`src/rtl/regfile_dump_reader.sv`:
```
// rtl/regfile_dump_reader.sv - register file dump scan engine streaming {address, data} beats
//
// Walks register addresses in order on the register file Rs port, captures the
// combinational busA value one cycle later and offers it as a beat.
//
// Ports:
//   Clk      clock, rising edge
//   Rst_n    asynchronous active-low reset
//   Start    begin a dump (sampled only in IDLE)
//   Abort    synchronous cancel from any non-IDLE state
//   RdData   register file busA read data
//   RdAddr   registered address to register file Rs port
//   Busy     dump in progress; top level steers Rs and blocks RegWr with it
//   DataOut  beat data
//   AddrOut  beat address
//   Valid    beat valid
//   Ready    sink accepts beat
//   Last     beat carries the final address
//   Done     one-cycle pulse after the final beat is accepted
module regfile_dump_reader #(
  parameter int NREG    = 32,
  parameter int AW      = 5,
  parameter int DW      = 32,
  parameter int SKIP_R0 = 0
) (
  input  logic          Clk,
  input  logic          Rst_n,
  input  logic          Start,
  input  logic          Abort,
  input  logic [DW-1:0] RdData,
  output logic [AW-1:0] RdAddr,
  output logic          Busy,
  output logic [DW-1:0] DataOut,
  output logic [AW-1:0] AddrOut,
  output logic          Valid,
  input  logic          Ready,
  output logic          Last,
  output logic          Done
);

  localparam logic [AW-1:0] FIRST_ADDR = (SKIP_R0 != 0) ? AW'(1) : AW'(0);
  localparam logic [AW-1:0] LAST_ADDR  = AW'(NREG - 1);

  typedef enum logic [1:0] {
    S_IDLE,
    S_ADDR,
    S_SEND,
    S_DONE
  } state_t;

  state_t        state, state_n;
  logic [AW-1:0] rd_addr_n;
  logic [AW-1:0] addr_out_n;
  logic [DW-1:0] data_out_n;
  logic          busy_n;
  logic          valid_n;

  always_ff @(posedge Clk or negedge Rst_n) begin
    if (!Rst_n) begin
      state   <= S_IDLE;
      RdAddr  <= '0;
      Busy    <= 1'b0;
      DataOut <= '0;
      AddrOut <= '0;
      Valid   <= 1'b0;
    end else begin
      state   <= state_n;
      RdAddr  <= rd_addr_n;
      Busy    <= busy_n;
      DataOut <= data_out_n;
      AddrOut <= addr_out_n;
      Valid   <= valid_n;
    end
  end

  always_comb begin
    state_n    = state;
    rd_addr_n  = RdAddr;
    busy_n     = Busy;
    data_out_n = DataOut;
    addr_out_n = AddrOut;
    valid_n    = Valid;

    case (state)
      S_IDLE: begin
        if (Start && !Abort) begin
          state_n   = S_ADDR;
          rd_addr_n = FIRST_ADDR;
          busy_n    = 1'b1;
        end
      end
      S_ADDR: begin
        // RdAddr has been stable for a full cycle, so busA has settled.
        data_out_n = RdData;
        addr_out_n = RdAddr;
        valid_n    = 1'b1;
        state_n    = S_SEND;
      end
      S_SEND: begin
        if (Ready) begin
          valid_n = 1'b0;
          if (AddrOut == LAST_ADDR) begin
            state_n = S_DONE;
          end else begin
            // Only reached below LAST_ADDR, so the counter never wraps.
            rd_addr_n = RdAddr + AW'(1);
            state_n   = S_ADDR;
          end
        end
      end
      S_DONE: begin
        state_n = S_IDLE;
        busy_n  = 1'b0;
      end
      default: begin
        state_n = S_IDLE;
        busy_n  = 1'b0;
        valid_n = 1'b0;
      end
    endcase

    // Abort overrides both the handshake and any pending state change.
    if (Abort && (state != S_IDLE)) begin
      state_n    = S_IDLE;
      rd_addr_n  = RdAddr;
      data_out_n = DataOut;
      addr_out_n = AddrOut;
      busy_n     = 1'b0;
      valid_n    = 1'b0;
    end
  end

  assign Last = Valid && (AddrOut == LAST_ADDR);
  assign Done = (state == S_DONE);

endmodule

```
`config.mk`:
```
export PLATFORM = asap7
export DESIGN_NAME = regfile_dump_reader
export DESIGN_NICKNAME = d
export VERILOG_FILES = /design/src/rtl/regfile_dump_reader.sv
export SDC_FILE = /design/constraint.sdc
export NUM_CORES = 1
export LEC_CHECK = 0
export BUFFER_PORTS_ARGS = -buffer_cell BUFx2_ASAP7_75t_R
export CAP_MARGIN = 20
export CORE_ASPECT_RATIO = 1.2
export CORE_MARGIN = 1
export CORE_UTILIZATION = 41
export CORNER = TC
export CTS_CLUSTER_SIZE = 28
export DETAILED_ROUTE_END_ITERATION = 8
export PLACE_DENSITY = 0.67
export SLEW_MARGIN = 40
export SYNTH_ARGS = -nofsm -noshare
export SYNTH_HDL_FRONTEND = slang
export SYNTH_SLANG_ARGS = --single-unit
```
`constraint.sdc`:
```
# times in ps, capacitances in fF
create_clock -name Clk -period 389 [get_ports Clk]
set_clock_uncertainty 5 [all_clocks]
set_input_delay 58.35 -clock Clk [delete_from_list [all_inputs] [get_ports Clk]]
set_output_delay 58.35 -clock Clk [all_outputs]
set_load 2 [all_outputs]
```
==> results of run 1 <==
==> layout make-up <==
| type | count | area [µm²] | share of cell area (%) |
|---|---|---|---|
| flip-flops and latches | 46 | 17.4 | 41.1 |
| well taps | 70 | 2.04 | 4.81 |
| repair buffers | 86 | 6.66 | 15.7 |
| tie cells | 46 | 2.01 | 4.74 |
| clock buffers | 7 | 0.773 | 1.82 |
| multi-input cells | 118 | 11.3 | 26.7 |
| inverters | 49 | 2.16 | 5.09 |
==> what timing repair did <==
action                     CTS  global route
hold endpoints to repair    11             0
setup endpoints to repair    0             0
hold buffers                 1             0
==> how the worst max path moves through the flow <==
stage	startpoint	endpoint	slack [ps]	cells past startpoint
finish	AddrOut[4]	Last	80	3
global route	AddrOut[4]	Last	68	3
global placement	state[0]	DataOut[21]	119	4
floorplan	AddrOut[4]	RdAddr[2]	162	5
detailed placement	state[0]	DataOut[18]	115	4
CTS	AddrOut[4]	Last	77	3
==> routing by layer <==
layer	part of all wire, %	vias to the layer above	global-route usage (%)
M4	11	37	2.96
M3	45	132	11.8
M2	39	1216	14.2
M7	0	-	0
M5	5.2	0	2.49
M1	-	902	-
M6	0	0	0
==> critical path: stages, from the launching register on <==
cell         delay, ps
DFFASRHQNx1         69
OR5x1               78
NOR2x1              18
BUFx2               24
==> stage by stage <==
step / util (%) / instance area, µm²
2_1_floorplan: - / 34.5
3_3_place_gp: 53.7 / 41.1
3_5_place_dp: 54.3 / 41.6
4_1_cts: 55.4 / 42.4
5_1_grt: 55.4 / 42.4
6_report: 55.4 / 42.4
==> logic make-up (layout without fill, tap and decap cells) <==
| family | after synthesis | in the layout | share of synthesized area, % |
|---|---|---|---|
| other | 1 | 46 | 0.135 |
| AOI/OAI and AO/OA | 54 | 54 | 16.9 |
| and+or+nand+nor | 64 | 64 | 18.0 |
| buffers and inverters | 59 | 142 | 11.4 |
| DFF | 46 | 46 | 53.6 |
==> state kept, by name (all words and copies together), names as in the netlist <==
signal and cells:
DataOut 32, AddrOut 5, RdAddr 5, Valid 1, Busy 1, state 2
==> cell usage after synthesis, types with 4 or more instances <==
cell,number
OR3x1,4
AO21x2,18
AO21x1,17
OA21x2,8
NOR2x1,36
AND2x2,5
INVx1,48
NAND2x1,9
DFFASRHQNx1,46
BUFx3,4
==> power breakdown <==
group | internal, W | total (W) | switching (W)
Clock | 0.0000347 | 0.0000767 | 0.0000420
Sequential | 0.000165 | 0.000192 | 0.0000267
Combinational | 0.0000844 | 0.000159 | 0.0000746
==> out/results.ini, run 1 <==
[sta]
hold_viol_final=0
post-route-period-util_pct=79.4
rsz0062_at_grt=no
max_slew.worst_pin.slew_ps=171
setup_viol=0
period_minus_slack_ps=309
relSlewSlack_pct=46.6
setup_tns_ps=0
maxSlewViolCount=0
timing.final.ws_setup_ps=80.1
holdWs_ps=8.66
max_clock_freq_mhz=3240

[critical_path]
required_ps=326
crit_type=register to primary output
critPathMaxFanout=8
reg2reg_depth=4
worstReg2RegEnd=DataOut[17]
worstPathArrival_ps=246
startpoint_type=register
rrSetupSlack_ps=85
r2r_start=state[0]
end_kind=primary output

[power_and_ir_drop]
powerDensity_mw_per_mm2=10100
fin_total_pwr_w=0.000427
peakVddDrop_uv=2220
leakage_nw=27.1

[clocking]
cts.path.max_buffers=2
cts.htree.levels=2
clock_sinks=46
numCtsBuffers=5
cts_resized=0
cts_root_buf=BUFx2
cts_tree=done
cts_setup_buffers=0
clock_latency_ps=55
path_clk_slew_ps=40

[logic_synthesis]
yosysTopAreaCell=DFFASRHQNx1
synth_seq_cells=46
postSynthAreaPerCell_um2=0.145
synth_seq_area_share_pct=53.6
ys.flop_type=DFFASRHQNx1
synth_area_um2=32.5
synth_area_leaders=DFFASRHQNx1 (54%), NOR2x1 (9.7%), INVx1 (6.5%)
syn_inst=224
yosysWarningCount=1
synthArstFlopShare_pct=100
synthDistinctLibCells=27
synth_top_area_share_pct=53.6

[final_layout]
layoutNonFillerInstCount=422
syn2layout_area_growth_pct=30.4
antenna_cells=0
layout_common_cells=BUFx2 (88), INVx1 (48), DFFASRHQNx1 (46), TIEHIx1 (46), NOR2x1 (36)
nets=389
layout_commonest_cell=BUFx2
layout-drive-gt1-share_pct=36.9
fillers=458

[floorplanning]
die-area_um2=119
ioPinCount=83
start_util_pct=42.5
core_um2=76.5
die_y_um=11.8
num_rows=35
die_w_um=10.1

[routing]
viasPerCell=5.42
first_pass_iters=3
drtAntennaViolNets=0
m2Wirelength_um=232
post-route-drc-count=0
wl_m4_um=68
m3_wirelength_um=267
vias=2287
first_iter_violations=87
routedWlPerCell_um=1.42
wl_um=600

[global_route]
gr-total-overflow=0
grt_pass1_vias=2287
grt_pass1_wl_um=985
grt_max_degree=75
grtUsageTotal_pct=6.34

[place]
dp.cells=414
io_buffers=82
pre_cts_ws_ps=115
hpwl_um=466
gp_congestion=0.511

[hold_path]
hp-class=input port to async pin

[run_status]
status=finished clean

[run]
max_cap_violations=0

No activity file was read; power rests on OpenSTA's default activity.
==> inputs of run 2 (changes only) <==
--- a/config.mk
+++ b/config.mk
@@ -13,7 +13,7 @@
 export CORNER = TC
 export CTS_CLUSTER_SIZE = 28
 export DETAILED_ROUTE_END_ITERATION = 8
-export PLACE_DENSITY = 0.67
+export PLACE_DENSITY = 0.7
 export SLEW_MARGIN = 40
 export SYNTH_ARGS = -nofsm -noshare
 export SYNTH_HDL_FRONTEND = slang
==> constraint.sdc (replaced) <==
# times in ps, capacitances in fF
create_clock -name Clk -period 270 [get_ports Clk]
set_clock_uncertainty 5 [all_clocks]
set_input_delay 40.5 -clock Clk [delete_from_list [all_inputs] [get_ports Clk]]
set_output_delay 40.5 -clock Clk [all_outputs]
set_load 2 [all_outputs]
==> run 2 against run 1 <==
Net effect:
- via count up 8.5%
- highest routed layer unchanged
- utilization up 3.8 points
- register-to-register slack worse by 67 ps
- critical path depth unchanged
- sequential cell count unchanged
==> out/results.ini, run 2 (same netlist as run 1, synthesis figures left out) <==
[final_layout]
largest_reg_flops=32
layout_common_cells=BUFx2 (121), INVx1 (48), DFFASRHQNx1 (46), TIEHIx1 (46), NOR2x1 (36)
fillers=426
reg_top3=DataOut: 32 flops, AddrOut: 5 flops, RdAddr: 5 flops
layout_commonest_cell=BUFx2
layoutNonFillerInstCount=461
antenna_cells=0
layout-drive-gt1-share_pct=43.2
syn2layout_area_growth_pct=39.3
nets=427
fin_area_um2=45.3
largest_register=DataOut

[floorplanning]
num_rows=35
die-area_um2=119
start_util_pct=42.5
core_um2=76.5
die_w_um=10.1
die_y_um=11.8
ioPinCount=83

[global_route]
grt_pass1_vias=2498
grtUsageTotal_pct=6.86
grt_max_degree=47
gr-total-overflow=0
grt_pass1_wl_mm=1.08

[routing]
routedWlPerCell_um=1.40
vias=2481
first_pass_iters=2
drtAntennaViolNets=0
viasPerCell=5.38
post-route-drc-count=0
wl_um=644
first_iter_violations=63

[power_and_ir_drop]
peakVddDrop_uv=3230
seqPwrFrac_pct=43.7
leakage_nw=30.2
power_frac_clock_pct=17.6
p_switching_w=0.000211
p_int_w=0.000419
p_comb_share_pct=38.7
switching_share_pct=33.5
powerDensity_mw_per_mm2=13900

[place]
hpwl_um=482
gp_congestion=0.550
dp.cells=417
io_buffers=82
place_area_um2=41.8

[critical_path]
crit_type=register to primary output
startpoint_type=register
end_kind=primary output
critPathMaxFanout=3
required_ps=225
worstPathArrival_ps=220

[sta]
max_slew.worst_pin.slew_ps=90.2
hold_viol_final=0
rsz0062_at_grt=yes
period_minus_slack_ps=266
maxSlewViolCount=0
setup_tns_ps=0
max_clock_freq_mhz=3760
setup_viol=0
post-route-period-util_pct=98.4
relSlewSlack_pct=71.8

[clocking]
numCtsBuffers=5
cts_root_buf=BUFx2
clock_latency_ps=55
clock_sinks=46
cts.htree.levels=2
cts_tree=done
cts.path.max_buffers=2
path_clk_slew_ps=41

[hold_path]
hp-class=input port to async pin

[run_status]
status=finished clean

[run]
max_cap_violations=0

## run 2: changes by cell type in the layout (fill, tap and decap cells not counted)
cell,before,now
BUFx3,0,5
BUFx10,2,1
BUFx6f,1,3
BUFx8,0,1
BUFx12,2,1
BUFx2,88,121
## run 2: power by group through the flow
stage	logic (W)	registers, W	clock network, W
global placement	0.000229	0.000281	0
finish	0.000244	0.000275	0.000111
CTS	0.000243	0.000276	0.000115
global route	0.000257	0.000279	0.000120
floorplan	0.000158	0.000277	0
detailed placement	0.000233	0.000282	0
## run 2: per-layer routing
| layer | routed length (µm) | up-vias | global-route usage [%] |
|---|---|---|---|
| M6 | 0 | 0 | 0 |
| M4 | 71 | 37 | 2.86 |
| M7 | 0 | - | 0 |
| M2 | 236 | 1318 | 14.6 |
| M5 | 33 | 0 | 2.31 |
| M3 | 303 | 147 | 13.9 |
| M1 | - | 979 | - |
## run 2: stage by stage
stage / power, W / worst slack [ps] / util (%) / hold WS (ps)
3_3_place_gp: 0.000510 / 36.2 / 54.1 / 60.2
3_5_place_dp: 0.000515 / 33.8 / 54.6 / 47.5
5_1_grt: 0.000656 / -5.15 / 59.2 / 0.350
6_report: 0.000630 / 4.39 / 59.2 / 4.09
4_1_cts: 0.000634 / 0.522 / 59.0 / 2.57
2_1_floorplan: 0.000435 / 43.3 / - / 14.3
## run 2: worst max-delay path, cell delays in order (launching register included)
cell	delay, ps
DFFASRHQNx1	69
OR5x1	61
NOR2x1	15
BUFx3	21
## run 2: cell type report
cell class	count	area [µm²]	share of cell area, %
clock buffer	8	0.816	1.80
inverter	49	2.16	4.76
multi-input combinational	118	11.3	25.0
sequential	46	17.4	38.5
tap	70	2.04	4.51
tie	46	2.01	4.44
timing repair buffer	124	9.49	21.0
## run 2: final timing paths
path	from	slack, ps	end	cells after the start
hold reg to reg	RdAddr[1]	60	RdAddr[1]	1
setup reg to reg	AddrOut[4]	18	RdAddr[2]	5
hold / removal	Rst_n	4	RdAddr[4]	3
max in group asynchronous	Rst_n	217	DataOut[5]	3
setup / recovery	AddrOut[4]	4	Last	3
min in group Clk	RdData[13]	9	DataOut[13]	3
## run 2: repair_timing
| item | CTS | global route |
|---|---|---|
| setup buffers | 2 | 1 |
| gates resized for setup | 0 | 1 |
| endpoints found under the hold margin | 46 | 0 |
| hold buffers | 34 | 0 |
| endpoints found under the setup margin | 1 | 1 |
| pin swaps | 1 | 1 |
==> inputs of run 3 (changes only) <==
--- a/config.mk
+++ b/config.mk
@@ -5,6 +5,7 @@
 export SDC_FILE = /design/constraint.sdc
 export NUM_CORES = 1
 export LEC_CHECK = 0
+export ABC_AREA = 1
 export BUFFER_PORTS_ARGS = -buffer_cell BUFx2_ASAP7_75t_R
 export CAP_MARGIN = 20
 export CORE_ASPECT_RATIO = 1.2
@@ -13,7 +14,7 @@
 export CORNER = TC
 export CTS_CLUSTER_SIZE = 28
 export DETAILED_ROUTE_END_ITERATION = 8
-export PLACE_DENSITY = 0.7
+export PLACE_DENSITY = 0.69
 export SLEW_MARGIN = 40
 export SYNTH_ARGS = -nofsm -noshare
 export SYNTH_HDL_FRONTEND = slang
==> run 3 against run 2 <==
Net effect:
- sequential share of layout area about the same
- non-clock buffer count fell by 29
- sequential cell count did not move
- total power rose by 36%
- final cell count shrank 1.7%
- wire length increased by 11%
- register-to-register slack better by 5 ps
- critical path depth increased by 1
- clock power fell by 18%
- critical endpoint unchanged
==> out/results.ini, run 3 <==
[logic_synthesis]
synth_top_area_share_pct=49.9
synth_commonest_cells=INVx1 (48), DFFASRHQNx1 (46), AND3x1 (39), AO21x1 (20), AO21x2 (20)
yosysMostFrequentCell=INVx1
yosysTopAreaCell=DFFASRHQNx1
synth_area_leaders=DFFASRHQNx1 (50%), AND3x1 (9.8%), INVx1 (6.0%)
synthDistinctLibCells=28
synth_seq_cells=46
yosysWarningCount=1
synth_seq_area_share_pct=49.9
syn_inst=245
ys.flop_type=DFFASRHQNx1
postSynthAreaPerCell_um2=0.143
synthArstFlopShare_pct=100
synth_area_um2=34.9

[run_status]
status=finished clean

[final_layout]
antenna_cells=0
layout_commonest_cell=BUFx2
syn2layout_area_growth_pct=29.5
layoutNonFillerInstCount=453
layout_common_cells=BUFx2 (91), INVx1 (48), DFFASRHQNx1 (46), TIEHIx1 (46), AND3x1 (39)
nets=415
largest_reg_flops=32
reg_top3=DataOut: 32 flops, AddrOut: 5 flops, RdAddr: 5 flops
largest_register=DataOut
layout-drive-gt1-share_pct=37.2

[floorplanning]
die_w_um=10.4
start_util_pct=41.8
ioPinCount=83
die_y_um=12.1
core_um2=83.6
die-area_um2=126
num_rows=37

[routing]
post-route-drc-count=0
routedWlPerCell_um=1.57
drtAntennaViolNets=0
viasPerCell=5.70
wl_um=712
first_iter_violations=53
first_pass_iters=4
vias=2583

[clocking]
numCtsBuffers=5
path_clk_slew_ps=41
clock_sinks=46
cts_tree=done
cts_root_buf=BUFx2
cts.htree.levels=2
clock_latency_ps=56
cts.path.max_buffers=2

[sta]
relSlewSlack_pct=72.6
hold_viol_final=0
setup_viol=0
max_slew.worst_pin.slew_ps=87.8
timing.final.ws_setup_ps=6.25
rsz0062_at_grt=yes
maxSlewViolCount=0
max_clock_freq_mhz=3790
period_minus_slack_ps=264
post-route-period-util_pct=97.7

[critical_path]
worstPathArrival_ps=218
startpoint_type=register
required_ps=225
critPathMaxFanout=3
end_kind=primary output
crit_type=register to primary output
rrSetupSlack_ps=23

[global_route]
grt_pass1_vias=2547
gr-total-overflow=0
grt_max_degree=38
grtUsageTotal_pct=7.07
grt_pass1_wl_mm=1.17

[power_and_ir_drop]
powerDensity_mw_per_mm2=18900
peakVddDrop_uv=4230
leakage_nw=30.9

[run]
max_cap_violations=0

[place]
hpwl_um=539
gp_congestion=0.528
io_buffers=82
dp.cells=440
pre_cts_ws_ps=27.1

[hold_path]
hp-class=input port to async pin

## run 3: cell types whose count changed in the layout (fill, tap and decap cells not counted), sizes merged, moves of 3 or more
cell   previous run  this run
AND3              2        39
BUF             132       102
NOR2             36        10
OAI21             3        12
INV              49        56
OA21              8         1
AO21             35        40
OR3               4         0
AND2              6         3
NAND2             9        12
OA211             3         0
OR4               3         0
## run 3: path summary, 6_finish.rpt
path / start / endpoint / depth (start not counted)
min in group Clk: RdData[3] / DataOut[3] / 3
max in group asynchronous: Rst_n / DataOut[2] / 3
min: Rst_n / DataOut[19] / 3
max: AddrOut[4] / Last / 4
max reg2reg: state[0] / DataOut[29] / 5
min reg2reg: DataOut[1] / DataOut[1] / 2
## run 3: area by class of cell
class	count	area (µm²)
clock buffer	7	0.510
clock inverter	1	0.0729
fill	494	38.4
inverter	55	2.55
multi-input combinational	129	13.0
sequential	46	17.4
tap	74	2.16
tie	46	2.01
timing repair buffer	95	7.49
## run 3: power by group
part / switching (W) / internal, W / total, W
logic: 0.000245 / 0.000199 / 0.000444
registers: 0.0000347 / 0.000287 / 0.000322
clock network: 0.0000634 / 0.0000277 / 0.0000911
## run 3: cells by family after synthesis
group                     synth area share, %
AOI/OAI and AO/OA                        16.7
buffers and inverters                    12.7
xor gates and xnor gates                0.918
DFF                                      49.9
and+or+nand+nor                          19.7
other                                   0.125
## run 3: metrics by stage
| step | utilization, % | TNS, ps | hold WS, ps | area, µm² | total power (W) |
|---|---|---|---|---|---|
| 2_1_floorplan | - | 0 | 14.3 | 36.9 | 0.000671 |
| 3_3_place_gp | 52.4 | 0 | 64.7 | 43.8 | 0.000771 |
| 3_5_place_dp | 52.9 | 0 | 42.4 | 44.3 | 0.000775 |
| 4_1_cts | 53.9 | 0 | 2.21 | 45.1 | 0.000865 |
| 5_1_grt | 54.1 | -2.51 | 0.762 | 45.2 | 0.000894 |
| 6_report | 54.1 | 0 | 4.71 | 45.2 | 0.000857 |
## run 3: what timing repair did
item / in CTS / in global routing
endpoints found under the setup margin: 1 / 1
hold endpoints to repair: 10 / 1
hold buffers: 2 / 1
pin swaps: 2 / 1
gates resized for setup: 1 / 0
setup buffers: 1 / 1
## run 3: worst max-delay path: stages (launching register included)
cell and delay [ps]:
DFFASRHQNx1 69, INVx1 22, AND2x2 27, AND3x1 24, BUFx3 19
## run 3: layer usage
layer,wire length (µm),track usage [%],vias to the layer above
M7,0,0,-
M6,0,0,0
M5,35,2.49,0
M4,67,2.74,46
M3,331,13.8,153
M2,278,15.7,1395
M1,-,-,989
